===== config.mk =====
export PLATFORM = asap7
export DESIGN_NAME = pipeline_hazard_ctrl
export DESIGN_NICKNAME = d
export VERILOG_FILES = /design/src/rtl/pipeline_hazard_ctrl.sv
export SDC_FILE = /design/constraint.sdc
export NUM_CORES = 1
export LEC_CHECK = 0
export BUFFER_PORTS_ARGS = -buffer_cell BUFx4_ASAP7_75t_R
export CAP_MARGIN = 20
export CORE_AREA = 1 1 15.2 15.4
export CORNER = BC
export CTS_CLUSTER_DIAMETER = 10
export DETAILED_ROUTE_END_ITERATION = 16
export DIE_AREA = 0 0 16.2 16.4
export GPL_TIMING_DRIVEN = 0
export PLACE_DENSITY = 0.5
export SETUP_SLACK_MARGIN = 50.0
export SYNTH_ARGS = -nofsm -noshare
export SYNTH_HDL_FRONTEND = slang
export SYNTH_SLANG_ARGS = --single-unit
export TNS_END_PERCENT = 1

===== constraint.sdc =====
# times in ps, capacitances in fF
create_clock -name clk -period 305 [get_ports clk]
set_input_delay 45.75 -clock clk [delete_from_list [all_inputs] [get_ports clk]]
set_output_delay 45.75 -clock clk [all_outputs]
set_load 5 [all_outputs]

===== src/rtl/pipeline_hazard_ctrl.sv =====
// rtl/pipeline_hazard_ctrl.sv - 3-stage pipeline sequencer: stage enables, valid bits, hazard bubbles, perf counters
module pipeline_hazard_ctrl #(
    parameter int CNT_WIDTH        = 32,
    parameter int REDIRECT_BUBBLES = 2
) (
    input  logic                 clk,
    input  logic                 rst,
    input  logic [31:0]          inst_id,
    input  logic [31:0]          inst_ex,
    input  logic                 redirect_ex,
    input  logic                 imem_ready,
    input  logic                 dmem_ready,
    output logic                 pc_en,
    output logic                 id_en,
    output logic                 ex_en,
    output logic                 wb_en,
    output logic                 bubble_ex,
    output logic                 valid_id,
    output logic                 valid_ex,
    output logic                 valid_wb,
    output logic [CNT_WIDTH-1:0] stall_cnt,
    output logic [CNT_WIDTH-1:0] flush_cnt
);

    localparam logic [2:0] S_BOOT   = 3'd0;
    localparam logic [2:0] S_RUN    = 3'd1;
    localparam logic [2:0] S_ISTALL = 3'd2;
    localparam logic [2:0] S_DSTALL = 3'd3;
    localparam logic [2:0] S_REDIR  = 3'd4;

    localparam logic [6:0] OP_LOAD   = 7'b0000011;
    localparam logic [6:0] OP_STORE  = 7'b0100011;
    localparam logic [6:0] OP_R      = 7'b0110011;
    localparam logic [6:0] OP_BRANCH = 7'b1100011;
    localparam logic [6:0] OP_LUI    = 7'b0110111;
    localparam logic [6:0] OP_AUIPC  = 7'b0010111;
    localparam logic [6:0] OP_JAL    = 7'b1101111;

    logic [2:0]           state_q, state_d;
    logic                 valid_id_q, valid_id_d;
    logic                 valid_ex_q, valid_ex_d;
    logic                 valid_wb_q, valid_wb_d;
    logic [1:0]           bcnt_q, bcnt_d;
    logic [CNT_WIDTH-1:0] stall_cnt_q, stall_cnt_d;
    logic [CNT_WIDTH-1:0] flush_cnt_q, flush_cnt_d;

    logic [6:0] op_ex, op_id;
    logic [4:0] rd_ex, rs1_id, rs2_id;
    logic       mem_ex, dstall, lu, redir, rs1_used, rs2_used;
    logic       pc_en_c, id_en_c, ex_en_c, wb_en_c, bubble_c;
    logic       stall_inc, flush_inc;

    assign op_ex  = inst_ex[6:0];
    assign op_id  = inst_id[6:0];
    assign rd_ex  = inst_ex[11:7];
    assign rs1_id = inst_id[19:15];
    assign rs2_id = inst_id[24:20];

    // Unknown opcodes are treated as reading rs1, so a stall is never missed.
    assign rs1_used = !((op_id == OP_LUI) || (op_id == OP_AUIPC) || (op_id == OP_JAL));
    assign rs2_used = (op_id == OP_R) || (op_id == OP_STORE) || (op_id == OP_BRANCH);

    assign mem_ex = valid_ex_q && ((op_ex == OP_LOAD) || (op_ex == OP_STORE));
    assign dstall = mem_ex && !dmem_ready;
    assign redir  = redirect_ex && valid_ex_q;
    assign lu     = valid_ex_q && (op_ex == OP_LOAD) && (rd_ex != 5'd0) && valid_id_q &&
                    ((rs1_used && (rs1_id == rd_ex)) || (rs2_used && (rs2_id == rd_ex)));

    always_comb begin
        state_d    = state_q;
        valid_id_d = valid_id_q;
        valid_ex_d = valid_ex_q;
        valid_wb_d = valid_wb_q;
        bcnt_d     = bcnt_q;
        pc_en_c    = 1'b0;
        id_en_c    = 1'b0;
        ex_en_c    = 1'b0;
        wb_en_c    = 1'b0;
        bubble_c   = 1'b1;
        stall_inc  = 1'b0;
        flush_inc  = 1'b0;
        case (state_q)
            S_BOOT: begin
                if (imem_ready) begin
                    pc_en_c    = 1'b1;
                    id_en_c    = 1'b1;
                    valid_id_d = 1'b1;
                    state_d    = S_RUN;
                end
            end
            // RUN, ISTALL and DSTALL share one priority evaluation; they differ only in entry reason.
            S_RUN, S_ISTALL, S_DSTALL: begin
                if (dstall) begin
                    state_d = S_DSTALL;
                end else begin
                    wb_en_c    = 1'b1;
                    ex_en_c    = 1'b1;
                    valid_wb_d = valid_ex_q;
                    if (redir) begin
                        pc_en_c    = 1'b1;
                        valid_ex_d = 1'b0;
                        valid_id_d = 1'b0;
                        flush_inc  = 1'b1;
                        bcnt_d     = 2'(REDIRECT_BUBBLES - 1);
                        state_d    = (REDIRECT_BUBBLES > 1) ? S_REDIR : S_RUN;
                    end else if (lu) begin
                        valid_ex_d = 1'b0;
                        state_d    = S_RUN;
                    end else if (!imem_ready) begin
                        valid_ex_d = 1'b0;
                        state_d    = S_ISTALL;
                    end else begin
                        pc_en_c    = 1'b1;
                        id_en_c    = 1'b1;
                        bubble_c   = 1'b0;
                        valid_ex_d = valid_id_q;
                        valid_id_d = 1'b1;
                        state_d    = S_RUN;
                    end
                end
                stall_inc = !pc_en_c;
            end
            S_REDIR: begin
                wb_en_c    = 1'b1;
                ex_en_c    = 1'b1;
                pc_en_c    = imem_ready;
                valid_wb_d = valid_ex_q;
                valid_ex_d = 1'b0;
                valid_id_d = 1'b0;
                flush_inc  = 1'b1;
                if (imem_ready) begin
                    if (bcnt_q <= 2'd1) begin
                        bcnt_d  = 2'd0;
                        state_d = S_RUN;
                    end else begin
                        bcnt_d = 2'(bcnt_q - 2'd1);
                    end
                end
            end
            default: state_d = S_BOOT;
        endcase
    end

    always_comb begin
        stall_cnt_d = stall_cnt_q;
        flush_cnt_d = flush_cnt_q;
        if (stall_inc && (stall_cnt_q != {CNT_WIDTH{1'b1}}))
            stall_cnt_d = stall_cnt_q + 1'b1;
        if (flush_inc && (flush_cnt_q != {CNT_WIDTH{1'b1}}))
            flush_cnt_d = flush_cnt_q + 1'b1;
    end

    always_ff @(posedge clk or posedge rst) begin
        if (rst) begin
            state_q     <= S_BOOT;
            valid_id_q  <= 1'b0;
            valid_ex_q  <= 1'b0;
            valid_wb_q  <= 1'b0;
            bcnt_q      <= 2'd0;
            stall_cnt_q <= '0;
            flush_cnt_q <= '0;
        end else begin
            state_q     <= state_d;
            valid_id_q  <= valid_id_d;
            valid_ex_q  <= valid_ex_d;
            valid_wb_q  <= valid_wb_d;
            bcnt_q      <= bcnt_d;
            stall_cnt_q <= stall_cnt_d;
            flush_cnt_q <= flush_cnt_d;
        end
    end

    // Enables are combinational, so they are forced idle while reset is held.
    assign pc_en     = pc_en_c && !rst;
    assign id_en     = id_en_c && !rst;
    assign ex_en     = ex_en_c && !rst;
    assign wb_en     = wb_en_c && !rst;
    assign bubble_ex = bubble_c || rst;
    assign valid_id  = valid_id_q;
    assign valid_ex  = valid_ex_q;
    assign valid_wb  = valid_wb_q;
    assign stall_cnt = stall_cnt_q;
    assign flush_cnt = flush_cnt_q;

endmodule


==> flow_metrics.tcl, run 1 <==
set metrics [dict create \
    outcome "finished, final reports clean" \
    max_transition_margin 0.706 \
    ant_nets 0 \
    holdBufCountCts 0 \
    fp-row-count 53 \
    max_cap_violations 0 \
    netlist_area_um2 59.4 \
    crit_required_ps 338 \
    cell_chosen_for_the_clock_root "BUFx4_ASAP7_75t_R" \
    postSynthCellCount 402 \
    rsz0062_at_grt "yes" \
    die_area_um2 266 \
    seq_power_share 0.337 \
    p_leak_nw 46.9 \
    power.switching_fraction 0.382 \
    route.detailed.drc 0 \
    area_growth_pct 34.9 \
    power_switching_w 0.000428 \
    design.final.nets 672 \
    total_neg_setup_slack_ps 0 \
    async_s_r_ff_share_synth 1.00 \
    p_clk_frac 0.221 \
    post_route_cells_drive_above_1_share 0.404 \
    ctsLongestPathBuffers 2 \
    preCtsSetupSlack_ps -16.1 \
    globalRouteTotalUtil 0.0604 \
    first_global_vias 4171 \
    final_core_util 0.396 \
    avgSynthCellArea_um2 0.148 \
    final.setup_skew_ps 3.64 \
    cp-end-kind "flop" \
    final_hold_viol_count 0 \
    dp_hpwl_um 1010 \
    routed_wirelength_um 1290 \
    path_class "reg2reg" \
    final-setup-viol-count 0 \
    arrival_time_reported_for_the_critical_path_endpoint_ps 327 \
    finalCriticalPeriod_ps 294 \
    timing.fmax_ghz 3.40 \
    i_o_pin_count 141 \
    gpl.final_weighted_congestion 0.536 \
    yosys_register_bits 72 \
    vias 4261 \
    antenna_cells_inserted 0 \
    cts_inserted_buffers 9 \
    grt_pass1_wl_um 2050 \
    grt.overflow.total 0 \
    min_period_over_period 0.964 \
    initial_utilization 0.293 \
    drt-vias-per-instance 5.98 \
    clk_transition_reported_paths_ps 18 \
    detail_route.iter0.violations 94 \
    p_int_w 0.000693 \
    worst_setup_path_start_kind "flop" \
    num-fill-cells 1031 \
    ir_drop_mv 3.52 \
    firstDrtPassIters 4 \
    port_buffers 104 \
    measured_slew_at_the_worst_slew_check_pin_ps 94.2 \
    cts_tree "built" \
    htree_num_levels 3 \
    coreArea_um2 202 \
    worst_r2r_startpoint "flush_cnt[7]" \
    min_path_type "in2reg" \
    grt_start_max_net_pins 28 \
    netlist-cell-type-count 27 \
    worstSkewPairLatency_ps 48 \
    post_drt_wl_per_cell_um 1.80 \
    cellPowerDensity_mw_per_mm2 14000 \
    die-width_um 16.2 \
    report.power.total_w 0.00112 \
    min-delay-start "redirect_ex" \
    pwr-share-comb 0.441 \
    part_of_the_yosys_area_used_for_sequential_elements 0.460 \
    synth.yosys.warnings 1 \
    crit_fanout 6 \
    synth_top_flop_cell "DFFASRHQNx1_ASAP7_75t_R" \
    critPathLaunch "flush_cnt[7]" \
    clkSinkCount 72 \
    die_h_um 16.4 \
    report.final.slew_viol_count 0 \
    final_critical_path_setup_slack_ps 10.9 \
]
## repair_timing
action	in CTS	in global routing
pin swaps	8	3
gates resized for setup	12	4
setup buffers	11	2
endpoints found under the setup margin	63	61
## sequential cells by signal (all words and copies together) (netlist names)
| signal | count |
|---|---|
| bcnt_q | 2 |
| flush_cnt | 32 |
| stall_cnt | 32 |
| state_q | 3 |
| valid_ex | 1 |
| valid_id | 1 |
| valid_wb | 1 |
## logic make-up (layout without fill, tap and decap cells)
kind of cell,Yosys count,in the layout,share of synthesized area
and+or+nand+nor,143,143,0.232
DFF,72,72,0.460
AOI/OAI and AO/OA,41,41,0.0761
buffers and inverters,84,218,0.0663
other,1,72,0.000737
xor gates and xnor gates,61,61,0.165
## placed cells by master, fill, tap and decap left out, drive strengths merged
master	n
XNOR2	51
AND2	15
OR5	17
AOI21	9
TIEHI	72
AND4	2
AND5	2
DFFASRHQN	72
XOR2	10
NAND2	12
OA211	1
OR4	36
AOI211	1
OA22	1
OR3	30
OAI21	12
AO32	1
NAND3	2
BUF	139
OR2	9
AND3	4
INV	79
OA21	8
AO21	8
NOR2	14
## path summary, 6_finish.rpt
| kind | endpoint | slack [ps] | depth (start not counted) |
|---|---|---|---|
| max | flush_cnt[29] | 11 | 7 |
| min | state_q[2] | 19 | 2 |
| max reg2reg | flush_cnt[29] | 11 | 7 |
| min reg2reg | bcnt_q[0] | 43 | 1 |
| max in group asynchronous | stall_cnt[15] | 220 | 3 |
| min in group asynchronous | valid_wb | 21 | 2 |
## routing by layer
layer / wire (um) / vias to the layer above / track usage
M7: 0 / - / 0
M4: 122 / 52 / 0.0319
M3: 603 / 192 / 0.117
M2: 517 / 2352 / 0.129
M5: 42 / 0 / 0.0191
M1: - / 1665 / -
M6: 0 / 0 / 0
## critical path: stages (launching register included)
cell and delay (ps):
DFFASRHQNx1_ASAP7_75t_R 47, OR4x1_ASAP7_75t_R 34, OR4x1_ASAP7_75t_R 35, OR4x2_ASAP7_75t_R 40
OR4x2_ASAP7_75t_R 42, OR4x2_ASAP7_75t_R 40, OR3x1_ASAP7_75t_R 28, XNOR2x1_ASAP7_75t_R 10
## area by class of cell
cell class | instances | area (um^2) | share of cell area
clock inverter | 4 | 0.335 | 0.00419
tap | 106 | 3.09 | 0.0386
clock buffer | 11 | 1.33 | 0.0166
tie | 72 | 3.15 | 0.0393
multi-input combinational | 245 | 28.4 | 0.355
buffer | 9 | 0.773 | 0.00965
inverter | 75 | 3.30 | 0.0411
timing repair buffer | 119 | 12.4 | 0.155
sequential | 72 | 27.3 | 0.341
## power groups by stage
stage	clock network (W)	registers (W)	logic, W
floorplan	0	0.000393	0.000314
global placement	0	0.000401	0.000440
detailed placement	0	0.000401	0.000445
CTS	0.000254	0.000379	0.000496
global route	0.000266	0.000382	0.000516
finish	0.000248	0.000378	0.000495
## per-stage QoR
stage | std cells | hold slack, ps | instance area [um^2]
floorplan | 473 | 39.6 | 62.5
global placement | 683 | 41.9 | 76.2
detailed placement | 685 | 42.1 | 76.9
CTS | 711 | 16.9 | 79.9
global route | 713 | 14.9 | 80.1
finish | 713 | 19.1 | 80.1
## synthesized netlist by cell type (4+ instances only)
master,instances,area [um^2]
XNOR2x2_ASAP7_75t_R,49,7.86
DFFASRHQNx1_ASAP7_75t_R,72,27.3
OAI21x1_ASAP7_75t_R,12,1.40
OR2x2_ASAP7_75t_R,9,0.787
OR4x1_ASAP7_75t_R,35,3.57
OA21x2_ASAP7_75t_R,8,0.816
AO21x1_ASAP7_75t_R,8,0.700
OR3x1_ASAP7_75t_R,30,2.62
AND3x1_ASAP7_75t_R,4,0.350
AND2x2_ASAP7_75t_R,15,1.31
NOR2x1_ASAP7_75t_R,14,1.22
BUFx2_ASAP7_75t_R,9,0.656
OR5x1_ASAP7_75t_R,17,1.98
NAND2x1_ASAP7_75t_R,12,1.05
XOR2x2_ASAP7_75t_R,10,1.60
INVx1_ASAP7_75t_R,75,3.28
AOI21x1_ASAP7_75t_R,9,1.05
Power figures use the tool's default switching activity.
==> run 2, diff against run 1 <==
- GPL_TIMING_DRIVEN: 0 -> default
==> flow_metrics.tcl, run 2 (same netlist as run 1, synthesis figures left out) <==
set metrics [dict create \
    outcome "finished, final reports clean" \
    min_path_type "in2async" \
    power.switching_fraction 0.378 \
    critical_path.most_common_cell "OR4x1_ASAP7_75t_R" \
    die-width_um 16.2 \
    route.detailed.drc 0 \
    wl_m4_um 138 \
    finalNonFillerCells 708 \
    port_buffers 105 \
    ctsLongestPathBuffers 2 \
    firstDrtPassIters 2 \
    coreArea_um2 202 \
    dr_wl_m3_um 571 \
    die_area_um2 266 \
    cell_chosen_for_the_clock_root "BUFx4_ASAP7_75t_R" \
    clk_transition_reported_paths_ps 17 \
    mostFrequentLayoutCell "BUFx4_ASAP7_75t_R" \
    power_switching_w 0.000415 \
    initial_utilization 0.293 \
    die_h_um 16.4 \
    first_global_vias 4181 \
    route.layer.m2.wl_um 482 \
    dp_hpwl_um 961 \
    post_drt_wl_per_cell_um 1.75 \
    cpPeakStageDelay_ps 47 \
    antenna_cells_inserted 0 \
    routed_wirelength_um 1240 \
    area_growth_pct 33.3 \
    gpl.final_weighted_congestion 0.527 \
    final-setup-viol-count 0 \
    htree_num_levels 3 \
    p_leak_nw 45.7 \
    design.final.nets 666 \
    finalCriticalPeriod_ps 291 \
    report.final.slew_viol_count 0 \
    rsz0062_at_grt "yes" \
    measured_slew_at_the_worst_slew_check_pin_ps 82.7 \
    timing.fmax_ghz 3.44 \
    clkSinkCount 72 \
    path_class "reg2reg" \
    critPathLaunch "flush_cnt[2]" \
    ir_drop_mv 2.98 \
    cts_tree "built" \
    drt-vias-per-instance 6.03 \
    finalInstanceArea_um2 79.2 \
    num-fill-cells 994 \
    cts_inserted_buffers 9 \
    seq_power_share 0.345 \
    worst_r2r_startpoint "flush_cnt[2]" \
    critical_path.cell_chain "OR4x1, OR4x1, OR4x1, OR4x2, BUFx3, OR4x1, NOR2x1, XNOR2x2" \
    final.setup_skew_ps 3.46 \
    max_transition_margin 0.741 \
    fp-row-count 53 \
    numPlacedInstances 689 \
    p_int_w 0.000683 \
    crit_slowest_cell "DFFASRHQNx1_ASAP7_75t_R" \
    multiInputGateArea_um2 28.2 \
    grt.overflow.total 0 \
    ant_nets 0 \
    total_neg_setup_slack_ps 0 \
    pwr-share-comb 0.435 \
    post_route_cells_drive_above_1_share 0.390 \
    detail_route.iter0.violations 152 \
    i_o_pin_count 141 \
    p_clk_frac 0.220 \
    final_hold_viol_count 0 \
    globalRouteTotalUtil 0.0588 \
    grt_pass1_wl_um 2010 \
    register_cell_area_after_layout_um2 27.3 \
    layout_common_cells "BUFx4_ASAP7_75t_R, INVx1_ASAP7_75t_R, DFFASRHQNx1_ASAP7_75t_R, TIEHIx1_ASAP7_75t_R, XNOR2x2_ASAP7_75t_R" \
    worstSkewPairLatency_ps 48 \
    cellPowerDensity_mw_per_mm2 13900 \
    max_cap_violations 0 \
    cp-end-kind "flop" \
    worst_setup_path_start_kind "flop" \
    crit_fanout 5 \
    placedInstanceArea_um2 76.9 \
    min_period_over_period 0.953 \
    grt_start_max_net_pins 69 \
    final_core_util 0.391 \
    arrival_time_reported_for_the_critical_path_endpoint_ps 325 \
    crit_required_ps 340 \
    vias 4269 \
    highest_layer "M5" \
]
==> run 2: changes by cell type in the layout (fill, tap and decap cells not counted), moves of 2 or more <==
| cell | before | now |
|---|---|---|
| BUFx3_ASAP7_75t_R | 16 | 13 |
| NAND2x2_ASAP7_75t_R | 2 | 0 |
| OR4x1_ASAP7_75t_R | 32 | 35 |
| OR4x2_ASAP7_75t_R | 4 | 1 |
| BUFx4_ASAP7_75t_R | 111 | 113 |
| NAND2x1_ASAP7_75t_R | 10 | 12 |
==> run 2: final cells by class <==
type	instances	share of cell area
inverters	75	0.0416
clock inverters	2	0.00203
multi-input cells	245	0.356
clock buffers	14	0.0188
tie cells	72	0.0398
repair buffers	122	0.158
well taps	106	0.0390
flip-flops and latches	72	0.345
==> run 2: path summary, 6_finish.rpt <==
kind / end / slack [ps] / depth (start not counted)
max: flush_cnt[24] / 14 / 8
min: bcnt_q[0] / 15 / 3
max reg2reg: flush_cnt[24] / 14 / 8
min reg2reg: bcnt_q[0] / 43 / 1
max in group asynchronous: stall_cnt[0] / 194 / 5
min in group clk: state_q[2] / 19 / 2
==> run 2: what timing repair did <==
action / 4_1_cts / 5_1_grt
gates resized for setup: 3 / 2
endpoints found under the setup margin: 60 / 64
gates cloned: 0 / 0
endpoints found under the hold margin: 0 / 2
pin swaps: 4 / 3
hold buffers: 0 / 1
setup buffers: 1 / 0
==> run 2: routing by layer <==
metal,up-vias,global-route usage
M1,1654,-
M2,2338,0.126
M3,227,0.110
M4,50,0.0346
M5,0,0.0202
M6,0,0
M7,-,0
==> run 2: per-stage QoR <==
stage                     total power, W  hold slack (ps)  setup slack, ps
after floorplan                 0.000707             39.6             13.9
after global placement          0.000861             41.7             11.3
after detailed placement        0.000863             42.8             9.00
after CTS                        0.00111             1.80             9.88
after global routing             0.00114             11.9             5.28
final                            0.00110             15.1             14.4
==> run 2: power groups by stage <==
stage / registers (W) / logic, W / clock network, W
after floorplan: 0.000393 / 0.000314 / 0
after global placement: 0.000388 / 0.000472 / 0
after detailed placement: 0.000389 / 0.000473 / 0
after CTS: 0.000380 / 0.000480 / 0.000248
after global routing: 0.000383 / 0.000500 / 0.000260
final: 0.000379 / 0.000477 / 0.000242
==> run 2: critical path: cells and delay by family, from the launching register on <==
family,cells,cell delay (ps)
XOR/XNOR,1,21
AND/OR/NAND/NOR,6,189
buffers and inverters,1,18
flip-flops,1,47
==> run 3, diff against run 2 <==
- MAX_ROUTING_LAYER: default -> M5
==> flow_metrics.tcl, run 3 (same netlist as run 1, synthesis figures left out) <==
set metrics [dict create \
    min_period_over_period 0.961 \
    cpPeakStageDelay_ps 51 \
    num-fill-cells 1014 \
    ctsLongestPathBuffers 2 \
    first_global_vias 4154 \
    die_h_um 16.4 \
    p_leak_nw 45.8 \
    grt.overflow.total 0 \
    firstDrtPassIters 3 \
    outcome "finished, final reports clean" \
    path_buf_inv 1 \
    critical_path.most_common_cell "OR5x1_ASAP7_75t_R" \
    route.detailed.drc 0 \
    mostFrequentLayoutCell "BUFx4_ASAP7_75t_R" \
    timing.fmax_ghz 3.41 \
    cell_chosen_for_the_clock_root "BUFx4_ASAP7_75t_R" \
    arrival_time_reported_for_the_critical_path_endpoint_ps 328 \
    critical_path.cell_chain "OR5x1, OR5x2, OR4x1, NOR2x1, BUFx4f, OR5x1, XNOR2x2" \
    drt-vias-per-instance 5.99 \
    timing.critical_path.depth 7 \
    grt_pass1_wl_um 1980 \
    crit_fanout 23 \
    vias 4227 \
    worstSkewPairLatency_ps 48 \
    holdBufCountCts 0 \
    antenna_cells_inserted 0 \
    crit_slowest_cell "OR5x2_ASAP7_75t_R" \
    fin_worst_hold_slack_ps 18.4 \
    design.final.nets 664 \
    ff2ff_setup_slack_ps 12 \
    post_route_cells_drive_above_1_share 0.390 \
    die_area_um2 266 \
    ant_nets 0 \
    worst_r2r_startpoint "stall_cnt[2]" \
    cp-end-kind "flop" \
    port_buffers 105 \
    area_growth_pct 33.2 \
    critPathLaunch "stall_cnt[2]" \
    final.setup_skew_ps 3.49 \
    max_transition_margin 0.657 \
    final_hold_viol_count 0 \
    cellPowerDensity_mw_per_mm2 14300 \
    gpl.final_weighted_congestion 0.570 \
    report.final.slew_viol_count 0 \
    routed_wirelength_um 1240 \
    cts_tree "built" \
    layout_common_cells "BUFx4_ASAP7_75t_R, INVx1_ASAP7_75t_R, DFFASRHQNx1_ASAP7_75t_R, TIEHIx1_ASAP7_75t_R, XNOR2x2_ASAP7_75t_R" \
    htree_num_levels 3 \
    finalCriticalPeriod_ps 293 \
    path_class "reg2reg" \
    rsz0062_at_grt "yes" \
    ir_drop_mv 2.98 \
    clk_transition_reported_paths_ps 18 \
    post_drt_wl_per_cell_um 1.75 \
    initial_utilization 0.293 \
    fp-row-count 53 \
    worst_r2r_path_depth 7 \
    i_o_pin_count 141 \
    worst_setup_path_start_kind "flop" \
    clkSinkCount 72 \
    globalRouteTotalUtil 0.0759 \
    min_path_type "in2reg" \
    min-delay-start "redirect_ex" \
    whs_path_depth 2 \
    critical_path.top_delay_family "simple AND/OR/NAND/NOR gates" \
    max_cap_violations 0 \
    cts_inserted_buffers 9 \
    dp_hpwl_um 952 \
    detail_route.iter0.violations 103 \
    total_neg_setup_slack_ps 0 \
    final-setup-viol-count 0 \
    grt_start_max_net_pins 73 \
    coreArea_um2 202 \
    crit_required_ps 340 \
    measured_slew_at_the_worst_slew_check_pin_ps 110 \
    die-width_um 16.2 \
]
## run 3: changes by cell type in the layout (fill, tap and decap cells not counted), sizes merged
cell,delta
BUF,-3
INV,+1
## run 3: power breakdown
group | switching [W] | internal (W) | total, W
logic | 0.000248 | 0.000227 | 0.000475
registers | 0.0000415 | 0.000339 | 0.000380
clock network | 0.000133 | 0.000143 | 0.000276
## run 3: routing by layer
| layer | global-route usage | vias up | wire (um) | share of wire |
|---|---|---|---|---|
| M1 | - | 1649 | - | - |
| M2 | 0.128 | 2349 | 502 | 0.41 |
| M3 | 0.110 | 180 | 574 | 0.46 |
| M4 | 0.0303 | 49 | 117 | 0.095 |
| M5 | 0.0192 | 0 | 41 | 0.033 |
| M6 | - | 0 | 0 | 0 |
| M7 | - | - | 0 | 0 |
## run 3: worst paths after layout
check | to
max in group asynchronous | stall_cnt[14]
min in group asynchronous | valid_wb
setup / recovery | stall_cnt[7]
hold / removal | state_q[2]
setup reg to reg | stall_cnt[7]
hold reg to reg | stall_cnt[31]
## run 3: cell type report
class | count | area (um^2) | area share
tie cells | 72 | 3.15 | 0.0398
clock inverters | 3 | 0.262 | 0.00332
repair buffers | 120 | 12.2 | 0.154
flip-flops and latches | 72 | 27.3 | 0.345
multi-input cells | 245 | 28.2 | 0.356
well taps | 106 | 3.09 | 0.0391
clock buffers | 13 | 1.68 | 0.0212
inverters | 75 | 3.30 | 0.0417
## run 3: per-stage QoR
stage	worst slack (ps)	total power, W	utilization	std cells	cell area (um^2)
finish	12.0	0.00113	0.391	706	79.1
global route	2.17	0.00117	0.391	706	79.1
CTS	6.49	0.00114	0.390	706	79.0
detailed placement	8.76	0.000863	0.380	689	77.0
global placement	11.2	0.000861	0.380	689	77.0
floorplan	13.9	0.000707	-	473	62.5
## run 3: what timing repair did
action / in CTS / in global routing
endpoints found under the setup margin: 60 / 62
pin swaps: 4 / 4
setup buffers: 1 / 0
gates resized for setup: 2 / 4
